<file path="src/rtl/toggle_hs_rx_pkg.sv">
// Shared defaults, width derivation and FSM state type for the toggle-handshake receiver.
package toggle_hs_rx_pkg;

  localparam int DW_DEF    = 8;
  localparam int DEPTH_DEF = 4;

  // Occupancy counter must hold 0..DEPTH inclusive, hence one extra bit.
  function automatic int cw_of(input int depth);
    return $clog2(depth) + 1;
  endfunction

  typedef enum logic {
    ST_IDLE = 1'b0,
    ST_PEND = 1'b1
  } hs_state_t;

endpackage

</file>
<file path="src/rtl/toggle_hs_rx_sync_fifo.sv">
// Single-clock first-word-fall-through FIFO; head word is visible combinationally.
module sync_fifo
  import toggle_hs_rx_pkg::*;
#(
  parameter int DW    = DW_DEF,
  parameter int DEPTH = DEPTH_DEF,
  localparam int CW   = cw_of(DEPTH),
  localparam int AW   = $clog2(DEPTH)
) (
  input  logic          i_clk,
  input  logic          i_rst,
  input  logic          i_push,
  input  logic          i_pop,
  input  logic [DW-1:0] i_wdata,
  output logic [DW-1:0] o_rdata,
  output logic          o_full,
  output logic          o_empty,
  output logic [CW-1:0] o_count
);

  logic [DW-1:0] r_mem [DEPTH];
  logic [AW-1:0] r_wr_ptr;
  logic [AW-1:0] r_rd_ptr;
  logic [CW-1:0] r_count;

  always_ff @(posedge i_clk) begin
    if (i_rst) begin
      r_wr_ptr <= '0;
      r_rd_ptr <= '0;
      r_count  <= '0;
    end else begin
      if (i_push) r_wr_ptr <= r_wr_ptr + 1'b1;
      if (i_pop)  r_rd_ptr <= r_rd_ptr + 1'b1;
      case ({i_push, i_pop})
        2'b10:   r_count <= r_count + 1'b1;
        2'b01:   r_count <= r_count - 1'b1;
        default: r_count <= r_count;
      endcase
    end
  end

  // Storage carries no reset; contents are don't-care until written.
  always_ff @(posedge i_clk) begin
    if (i_push && !i_rst) r_mem[r_wr_ptr] <= i_wdata;
  end

  assign o_rdata = r_mem[r_rd_ptr];
  assign o_full  = (r_count == CW'(DEPTH));
  assign o_empty = (r_count == '0);
  assign o_count = r_count;

endmodule

</file>
<file path="src/rtl/toggle_hs_rx.sv">
// Two-phase (toggle) handshake receiver feeding a FWFT FIFO drained by a valid/ready port.
module toggle_hs_rx
  import toggle_hs_rx_pkg::*;
#(
  parameter int DW    = DW_DEF,
  parameter int DEPTH = DEPTH_DEF,
  localparam int CW   = cw_of(DEPTH)
) (
  input  logic          Clk,
  input  logic          Rst,
  input  logic          Req,
  input  logic [DW-1:0] Data,
  output logic          Ack,
  output logic [DW-1:0] Out_Data,
  output logic          Out_Valid,
  input  logic          Out_Ready,
  output logic [CW-1:0] Count,
  output logic          Overrun
);

  hs_state_t r_state;
  hs_state_t w_next_state;
  logic      r_ack;
  logic      r_req_q;
  logic      r_overrun;
  logic      w_pending;
  logic      w_pop;
  logic      w_space;
  logic      w_accept;
  logic      w_full;
  logic      w_empty;

  assign w_pending = Req ^ r_ack;
  assign w_pop     = Out_Valid & Out_Ready;
  assign w_space   = ~w_full | w_pop;

  always_comb begin
    w_next_state = ST_IDLE;
    w_accept     = 1'b0;
    case (r_state)
      ST_IDLE, ST_PEND: begin
        // A stalled word may also vanish when the sender toggles back (overrun).
        if (w_pending) begin
          if (w_space) w_accept     = 1'b1;
          else         w_next_state = ST_PEND;
        end
      end
      default: w_next_state = ST_IDLE;
    endcase
  end

  always_ff @(posedge Clk) begin
    if (Rst) begin
      r_state   <= ST_IDLE;
      r_ack     <= 1'b0;
      r_req_q   <= 1'b0;
      r_overrun <= 1'b0;
    end else begin
      r_state <= w_next_state;
      r_req_q <= Req;
      if (w_accept) r_ack <= ~r_ack;
      if ((Req ^ r_req_q) & (r_req_q ^ r_ack)) r_overrun <= 1'b1;
    end
  end

  sync_fifo #(
    .DW    (DW),
    .DEPTH (DEPTH)
  ) u_fifo (
    .i_clk   (Clk),
    .i_rst   (Rst),
    .i_push  (w_accept),
    .i_pop   (w_pop),
    .i_wdata (Data),
    .o_rdata (Out_Data),
    .o_full  (w_full),
    .o_empty (w_empty),
    .o_count (Count)
  );

  assign Ack       = r_ack;
  assign Out_Valid = ~w_empty;
  assign Overrun   = r_overrun;

endmodule

</file>
<file path="config.mk">
export PLATFORM = ihp-sg13g2
export DESIGN_NAME = toggle_hs_rx
export DESIGN_NICKNAME = d
export VERILOG_FILES = /design/src/rtl/toggle_hs_rx_pkg.sv /design/src/rtl/toggle_hs_rx_sync_fifo.sv /design/src/rtl/toggle_hs_rx.sv
export SDC_FILE = /design/constraint.sdc
export NUM_CORES = 1
export LEC_CHECK = 0
export BUFFER_PORTS_ARGS = -buffer_cell sg13g2_buf_2
export CAP_MARGIN = 20
export CELL_PAD_IN_SITES_DETAIL_PLACEMENT = 1
export CELL_PAD_IN_SITES_GLOBAL_PLACEMENT = 1
export CORE_UTILIZATION = 25
export CTS_BUF_LIST = sg13g2_buf_16
export DETAILED_ROUTE_END_ITERATION = 10
export GPL_TIMING_DRIVEN = 0
export HOLD_SLACK_MARGIN = 0.05
export PLACE_DENSITY = 0.56
export SYNTH_ARGS = -nofsm -noshare
export SYNTH_HDL_FRONTEND = slang
export SYNTH_SLANG_ARGS = --single-unit
</file>
<file path="constraint.sdc">
create_clock -name Clk -period 1.1 [get_ports Clk]
set_input_delay 0.055 -clock Clk [delete_from_list [all_inputs] [get_ports Clk]]
set_output_delay 0.055 -clock Clk [all_outputs]
set_load 0.005 [all_outputs]
</file>
Word level (Yosys, flattened, before mapping)
Memories as Yosys holds them, arrays and structs flattened. A register that Yosys moved wholly into a read port is not among the register bits.
Index checks and enable logic that the tools add are counted.
{ "op_classes": {"addsub": 4, "mul": 0, "div_mod_pow": 0, "n_lt_le_gt_ge": 0, "eq_ne": 3, "shift": 0, "mux": 7, "bitwise_logic": 9, "n_reduce_logical": 4} }
{ "op_table": {"columns": ["cell", "n"], "rows": [
  ["$pmux W3 S2", 1],
  ["$add A2 B1 Y2 const B", 2],
  ["$mux W1", 4],
  ["$mux W2", 2],
  ["$add A3 B1 Y3 const B", 1],
  ["$eq A3 B3 Y1 const B", 1],
  ["$logic_not A3 Y1", 1],
  ["$not A1 Y1", 3],
  ["$sub A3 B1 Y3 const B", 1],
  ["$xor A1 B1 Y1", 3],
  ["$and A1 B1 Y1", 2],
  ["$eq A2 B1 Y1 const B", 1],
  ["$eq A2 B2 Y1 const B", 1],
  ["$reduce_bool A2 Y1", 1],
  ["$logic_and A1 B1 Y1", 1],
  ["$logic_not A1 Y1", 1],
  ["$or A1 B1 Y1", 1]
]} }
{ "word_totals": {"ff_bits": 10, "latch_bits": 0, "ramBits": 32, "rom_bits": 0, "word_cells": 34, "n_memories": 1} }
{ "mem_list": {"columns": ["memory", "depth", "word_bits", "read_ports", "rd_clocked_by_memory_dff", "write_ports", "line", "rtl"], "rows": [
  ["u_fifo.r_mem", 4, 8, 1, 1, 1, "toggle_hs_rx_sync_fifo.sv:21", "logic [DW-1:0] r_mem [DEPTH];"]
]} }

Depth between registers and ports, before layout
Gate-level depths: netlist of the first run.
{ "depth": {"ltp_word": 9, "depth_mapped": 6, "mapped_depth_nobuf": 4} }

By module
Synthesis of the first run repeated with hierarchy kept, for this count alone.
{ "hier_totals": {"cells_unflattened": 140, "area_unflattened_um2": 3634.2} }
{ "by_module_without_submodules": {"columns": ["mod", "instances", "cells_each", "area_per_inst_um2", "seq_area_each_um2"], "rows": [
  ["sync_fifo", 1, 122, 3342.1, 2008.5],
  ["toggle_hs_rx", 1, 18, 292.1, 147.0]
]} }

Worst setup path after synthesis of the first run
Ideal clock, no wire load.
{ "synth_path": {"path_type": "flip-flop to flip-flop", "startpoint": "register r_ack, in the netlist Ack", "endpoint": "memory u_fifo.r_mem[0][0] (netlist name)", "setup_ns": 0.118, "arrival_time_ns": 0.935, "required_time_ns": 0.982, "path_slack_ns": 0.047, "path_stages_with_launch": 6, "synth_period_minus_slack_ns": 1.053, "cell_sequence": "dfrbpq_1 -> nand2b_1 -> a221oi_1 -> nand3b_1 -> buf_4 -> mux2_1"} }
{ "synth_between": {"elab_chain_len": 5} }
{ "synth_rtl": {"columns": ["item", "line", "rtl"], "rows": [
  ["from (decl)", "toggle_hs_rx.sv:23", "logic r_ack;"],
  ["from (signal assigned)", "toggle_hs_rx.sv:61", "if (w_accept) r_ack <= ~r_ack;"],
  ["$xor A1 B1 Y1", "toggle_hs_rx.sv:33", "assign w_pending = Req ^ r_ack;"],
  ["$mux W1", "toggle_hs_rx.sv:43", "if (w_pending) begin"],
  ["$logic_and A1 B1 Y1", "toggle_hs_rx_sync_fifo.sv:44", "if (i_push && !i_rst) r_mem[r_wr_ptr] <= i_wdata;"],
  ["$mux W1", "toggle_hs_rx_sync_fifo.sv:44", null],
  ["$mux W1 (implied by the code)", "toggle_hs_rx_sync_fifo.sv:44", null],
  ["to (decl)", "toggle_hs_rx_sync_fifo.sv:21", null]
]} }
No other way between the ends.

Final worst setup path of the first run
{ "layout_path": {"startpoint": "register r_ack, in the netlist Ack", "endpoint": "memory u_fifo.r_mem[1][6] (netlist name)"} }
Same word-level chain as after synthesis.

==> results.md, run 1 <==
* Clock power share at 0.317
* CP cell instances: nand2b_1 > a221oi_1 > buf_2 > nand3b_1 > buf_4 > mux2_1
* Max Cap Violations at 0
* RSZ-0062 raised after global routing: yes
* Total gr overflow at 0
* Die Wd at 156.6 µm
* Fin. Hold Viols at 0
* YS warnings at 1
* Final ANT Viol Nets at 0
* # clock sinks at 44
* Synth Instances at 146
* Die ar. at 0.02452 mm²
* Pint at around 4.5 mW
* Share of layout cells above drive strength 1 at 0.2025
* Clock Pin Slew Worst Setup and Hold Paths at roughly 0.020 ns
* Core Rows at 31
* DIE HEIGHT at between 150 and 200 µm
* Hold Crit Class: in2reg
* Detailed placement HPWL at 4199 µm
* Crit share post-route at 0.9690
* Startpoint of the worst hold path: Req
* Gpl congestion at between 0.4 and 0.5
* Clock Skews at around 0.0018 ns
* Post-synthesis sequential area ratio at 0.5832
* Initial core utilization at 0.2608
* Worst setup SP type: register
* Wire length of the first global-routing pass at a little over 9000 µm
* Synth-to-Final Area Change at 29.45%
* Slowest Stage Delay on Critical Path at ~0.19 ns
* Max_slew headroom at 0.8932
* H-tree levels at 3
* WP data required at 1.14 ns
* Final Max Slew Viols at 0
* Sequential share of power at 0.555
* Setup CP Type: reg2reg
* Yosys reg bits at 44
* Max-fanout violation count at 0
* Antenna violations before repair at 0
* Core ar. at ~0.014 mm²
* Psw at about 0.89 mW
* Final min period at about 1.1 ns
* LEAKAGE at about 600 nW
* Reg2Reg Launch Point: Ack
* Switching Share at 0.1661
* Slew @ Worst Pin at 0.2678 ns
* Gate power share at 0.128
* Setup TNS at 0 ns
* Pre-CTS setup slack at -0.1033 ns
* Clock Latency Late Sink at 0.16 ns
* Number of port buffers at 24
* R2R setup slack at ~0.034 ns
* Vias at 1235
* Post-DP Area at between 0.004 and 0.005 mm²
* Routed WL at just under 6000 µm
* Mapped Avg Cell Area at 25.31 µm²
* Worst Setup SP: Ack
* Root Driver: buf_16
* Total GRT Usage at 0.03594
* Post-Place Cells at between 200 and 250
* Highest net fanout along the worst path at 8
* Top Ports at 26
* Post-route worst setup slack at around 0.034 ns
* Vias in the first global route at ~1400
* Synth cell types at 24
* Fin Hold WS at roughly 0.087 ns
* Finish-stage setup viols at 0
* Pin count of the biggest net entering global routing at 9
* TritonRoute pass-1 iters at 4
* CP endpoint kind: register
* Tapcells at 0
* Via density per instance at 5.211
* IR Drop Worst-Case VDD at about 0.011 V
* Final non-filler cell total at around 240
* WL per Instance at ~25 µm
* Pwr/cell area at 1122 mW/mm²
* Final instance area at roughly 0.0048 mm²
* Max Fclk at between 900 and 1000 MHz
* Final Core Density at 0.3376
* Slowest CP cell: dfrbpq_2
* TritonCTS clock tree: done
* CTS max path bufs at 2
* Nets at 247
* # DRC at 0
* WP data arrival at between 1 and 1.5 ns
* Status: complete, no violations
* Total power at around 5.4 mW
* Post-Syn Area at 0.003696 mm²
* CTS Buf Count at 9
* Antenna diode count at 0
* 1st-iter DRT viols at 38
==> sequential cells by signal (all words and copies together), names as in the netlist, named ones only <==
signal,cells
r_req_q,1
Ack,1
u_fifo.r_rd_ptr,2
u_fifo.r_wr_ptr,2
Overrun,1
u_fifo.r_mem,32
u_fifo.o_count,3
==> layout by cell type, fill, tap and decap left out, types with 2 or more instances in the layout <==
cell type,count
a21oi_1,4
xor2_1,3
buf_16,9
mux4_1,8
nor2b_1,3
xnor2_1,3
inv_1,6
mux2_1,34
buf_1,11
nand3b_1,3
nand3_1,6
buf_8,3
nor2_1,10
tiehi,44
nand2_1,4
buf_2,26
dfrbpq_2,5
nand2b_1,2
a221oi_1,3
dfrbpq_1,39
buf_4,2
==> path summary, 6_finish.rpt <==
path | endpoint | cells after the start
max | u_fifo.r_mem[1][6] | 6
min | Ack | 3
max reg2reg | u_fifo.r_mem[1][6] | 6
min reg2reg | Overrun | 2
==> cell families after synthesis <==
family	Yosys count	share of synthesized area
mux	42	0.2494
other cells	1	0.001964
compound gates	9	0.02749
buf+inv	10	0.03093
xor+xnor	6	0.02356
flops	44	0.5832
simple gates	34	0.08346
==> power by group through the flow <==
stage               Sequential, mW  Combinational [mW]  Clock (mW)
detailed placement            2.99               0.689           0
finish                        2.98               0.688        1.70
global placement              2.98               0.681           0
floorplan                     2.92               0.502           0
global route                  3.03               0.761        1.81
CTS                           3.00               0.680        1.75
==> metal layers <==
layer / GRT usage / wire length, µm / vias to the layer above
Metal5: 0 / 0 / -
Metal4: 0 / 33 / 0
Metal3: 0.06272 / 2773 / 4
Metal2: 0.08296 / 3159 / 518
Metal1: - / - / 713
==> area by class of cell <==
type	count	area (µm²)
Multi-Input combinational cell	91	1428
Inverter	2	10.89
Buffer	7	114.3
Clock buffer	9	408.2
Fill cell	961	9390
Clock inverter	4	21.77
Tie cell	44	319.3
Timing Repair Buffer	36	317.5
Sequential cell	44	2165
==> worst max-delay path, delay by kind of cell, from the launching register on <==
kind                   cells  cell delay [ns]
AO/OA/AOI/OAI              1             0.15
flip-flops                 1             0.19
buffers and inverters      2             0.25
AND/OR/NAND/NOR            2             0.21
multiplexers               1             0.15
==> cell usage after synthesis (all sizes together) <==
master  instances  share of area
nor2           11          0.023
mux2           34           0.17
inv             2         0.0029
a21o            1         0.0034
nand3b          3          0.010
a221oi          3          0.012
or3             1         0.0034
and4            1         0.0039
nand2           4         0.0079
nand4           1         0.0029
xor2            3          0.012
xnor2           3          0.012
tiehi           1         0.0020
buf             8          0.028
mux4            8          0.082
nand3           6          0.015
nor4            1         0.0029
nor2b           4         0.0098
dfrbpq         44           0.58
nand2b          2         0.0049
a21oi           5          0.012
==> repair_timing <==
item | in CTS | in global routing
setup buffers | 4 | 6
endpoints found under the hold margin | 1 | 0
endpoints found under the setup margin | 40 | 33
resized for setup | 6 | 3
pin swaps | 1 | 1
hold buffers | 1 | 0
No activity file was read; power rests on OpenSTA's default activity.
==> run 2: changes to the inputs <==
Settings changed: SETUP_SLACK_MARGIN set to 0.3.
==> run 2 against run 1 <==
Net effect: sequential cell count unchanged; die area unchanged; fmax increased by 0.50%; power increased by 1.2%; sequential power about the same; wire length increased by 4.7%; sequential share of layout area decreased by 1.3 points; worst hold slack about the same; combinational power increased by 8.0%; via count increased by 3.0%; non-clock buffer count increased by 9; first-iteration DRC count decreased by 45%; largest power group unchanged.
==> results.md, run 2 (synthesis results as in run 1) <==
* Status: complete, no violations
* Setup CP Type: reg2reg
* Hold Crit Class: in2reg
* Max reg flops at 32
* CP cell instances: nand2b_1 > a221oi_1 > buf_2 > nand3_1 > buf_8 > mux2_1
* Core Rows at 31
* RSZ-0062 raised after global routing: yes
* Total gr overflow at 0
* Clock Pin Slew Worst Setup and Hold Paths at 0.02 ns
* Pre-CTS setup slack at -0.06508 ns
* Gpl congestion at roughly 0.49
* Wire length of the first global-routing pass at 9986 µm
* Commonest non-fill, non-tap cell in the layout: tiehi
* Root Driver: buf_16
* Die ar. at roughly 0.025 mm²
* Slowest CP cell: dfrbpq_2
* Hold path cells at 3
* Antenna diode count at 0
* Routed WL at around 6200 µm
* IR Drop Worst-Case VDD at 0.009337 V
* Worst path bufs/invs at 2
* Max-fanout violation count at 0
* Total power at around 5.4 mW
* Stages on the worst setup path at 6
* H-tree levels at 3
* Final Max Slew Viols at 0
* Highest net fanout along the worst path at 8
* Tapcells at 0
* Flip-flop and latch area at 0.002163 mm²
* WL per Instance at roughly 25 µm
* CTS Buf Count at 9
* FF-to-FF End: u_fifo.r_mem[2][2]
* Fin Hold WS at around 0.087 ns
* Post-DP Area at 0.004253 mm²
* Clock Skews at 0.002608 ns
* Slew @ Worst Pin at ~0.26 ns
* Final instance area at approximately 0.0049 mm²
* Post-route worst setup slack at roughly 0.039 ns
* Share of layout cells above drive strength 1 at 0.2289
* Final ANT Viol Nets at 0
* Worst setup endpoint: u_fifo.r_mem[2][2]
* Via density per instance at between 5 and 6
* TritonCTS clock tree: done
* Finish-stage setup viols at 0
* WP data required at about 1.1 ns
* DIE HEIGHT at 156.6 µm
* Commonest non-fill, non-tap cells in the layout: 44 x tiehi, 40 x dfrbpq_1, 34 x mux2_1
* Crit share post-route at 0.9642
* Slowest Stage Delay on Critical Path at between 0.15 and 0.2 ns
* Vias in the first global route at approximately 1500
* Fillers at roughly 950
* Pin count of the biggest net entering global routing at 9
* Total GRT Usage at 0.03835
* Reg2Reg Launch Point: Ack
* Pwr/cell area at roughly 1100 mW/mm²
* Max Fclk at between 900 and 1000 MHz
* Worst Setup SP: Ack
* 1st-iter DRT viols at 21
* Register-to-Register Path Depth at 6
* Area of the multi-input gates at 0.001439 mm²
* Fin. Hold Viols at 0
* Max Cap Violations at 0
* Crit path max-delay family: buffers and inverters
* Most flops, register: u_fifo.r_mem
* Clock Latency Late Sink at roughly 0.16 ns
* WP data arrival at between 1 and 1.5 ns
* LEAKAGE at about 600 nW
* # DRC at 0
* Final non-filler cell total at ~250
* Vias at between 1000 and 1500
* Core ar. at roughly 0.014 mm²
* Post-Place Cells at around 210
* TritonRoute pass-1 iters at 4
* Max_slew headroom at 0.8955
* Synth-to-Final Area Change at 33.19%
* R2R setup slack at roughly 0.039 ns
* Initial core utilization at 0.2608
* Number of port buffers at 24
* CTS max path bufs at 2
* Detailed placement HPWL at about 4200 µm
* # clock sinks at 44
* Antenna violations before repair at 0
* Worst setup SP type: register
* Final min period at approximately 1.1 ns
* Die Wd at between 150 and 200 µm
* Nets at approximately 260
* Top Ports at 26
* CP endpoint kind: register
## run 2: changes by cell type in the layout (fill, tap and decap cells not counted), sizes merged
cell / previous run / this run
buf: 51 / 60
inv: 6 / 9
## run 2: cell type report
type	instances	share of cell area
plain buffers	8	0.02654
multi-input cells	91	0.2923
clock inverters	7	0.007741
inverters	2	0.002212
tie cells	44	0.06487
repair buffers	44	0.08404
clock buffers	9	0.08293
flip-flops and latches	44	0.4394
## run 2: per-layer routing
layer   wire length [µm]  global-route usage
Metal2              3391             0.09022
Metal3              2846             0.06561
Metal4                 6                   0
Metal5                 0                   0
## run 2: power by group
| part | internal (mW) | total [mW] | switching [mW] |
|---|---|---|---|
| registers | 2.80 | 2.96 | 0.156 |
| logic | 0.500 | 0.743 | 0.243 |
| clock network | 1.21 | 1.73 | 0.527 |
## run 2: worst min-delay path by stage
| stage | to | slack (ns) | from |
|---|---|---|---|
| final | Ack | 0.09 | Req |
| after global routing | Ack | 0.09 | Req |
| after CTS | Ack | 0.07 | Req |
| after detailed placement | r_req_q | 0.23 | Req |
| after global placement | r_req_q | 0.23 | Req |
| after floorplan | u_fifo.r_mem[0][0] | 0.19 | Data[0] |
## run 2: through the flow
stage | utilization | setup TNS [ns]
after floorplan | - | 0
after global placement | 0.2995 | -0.7228
after detailed placement | 0.3001 | -1.614
after CTS | 0.3443 | 0
after global routing | 0.3473 | -0.6144
final | 0.3473 | 0
## run 2: worst reg2reg max path: cells and delay by family (launching register included)
kind / cells / stage delay (ns)
flip-flops: 1 / 0.19
buffers and inverters: 2 / 0.26
AND/OR/NAND/NOR: 2 / 0.21
multiplexers: 1 / 0.13
AO/OA/AOI/OAI: 1 / 0.16
## run 2: timing repair
action / in CTS / in global routing
hold endpoints to repair: 1 / 0
gates resized for setup: 10 / 5
pin swaps: 8 / 5
hold buffers: 1 / 0
setup buffers: 14 / 4
setup endpoints to repair: 47 / 50
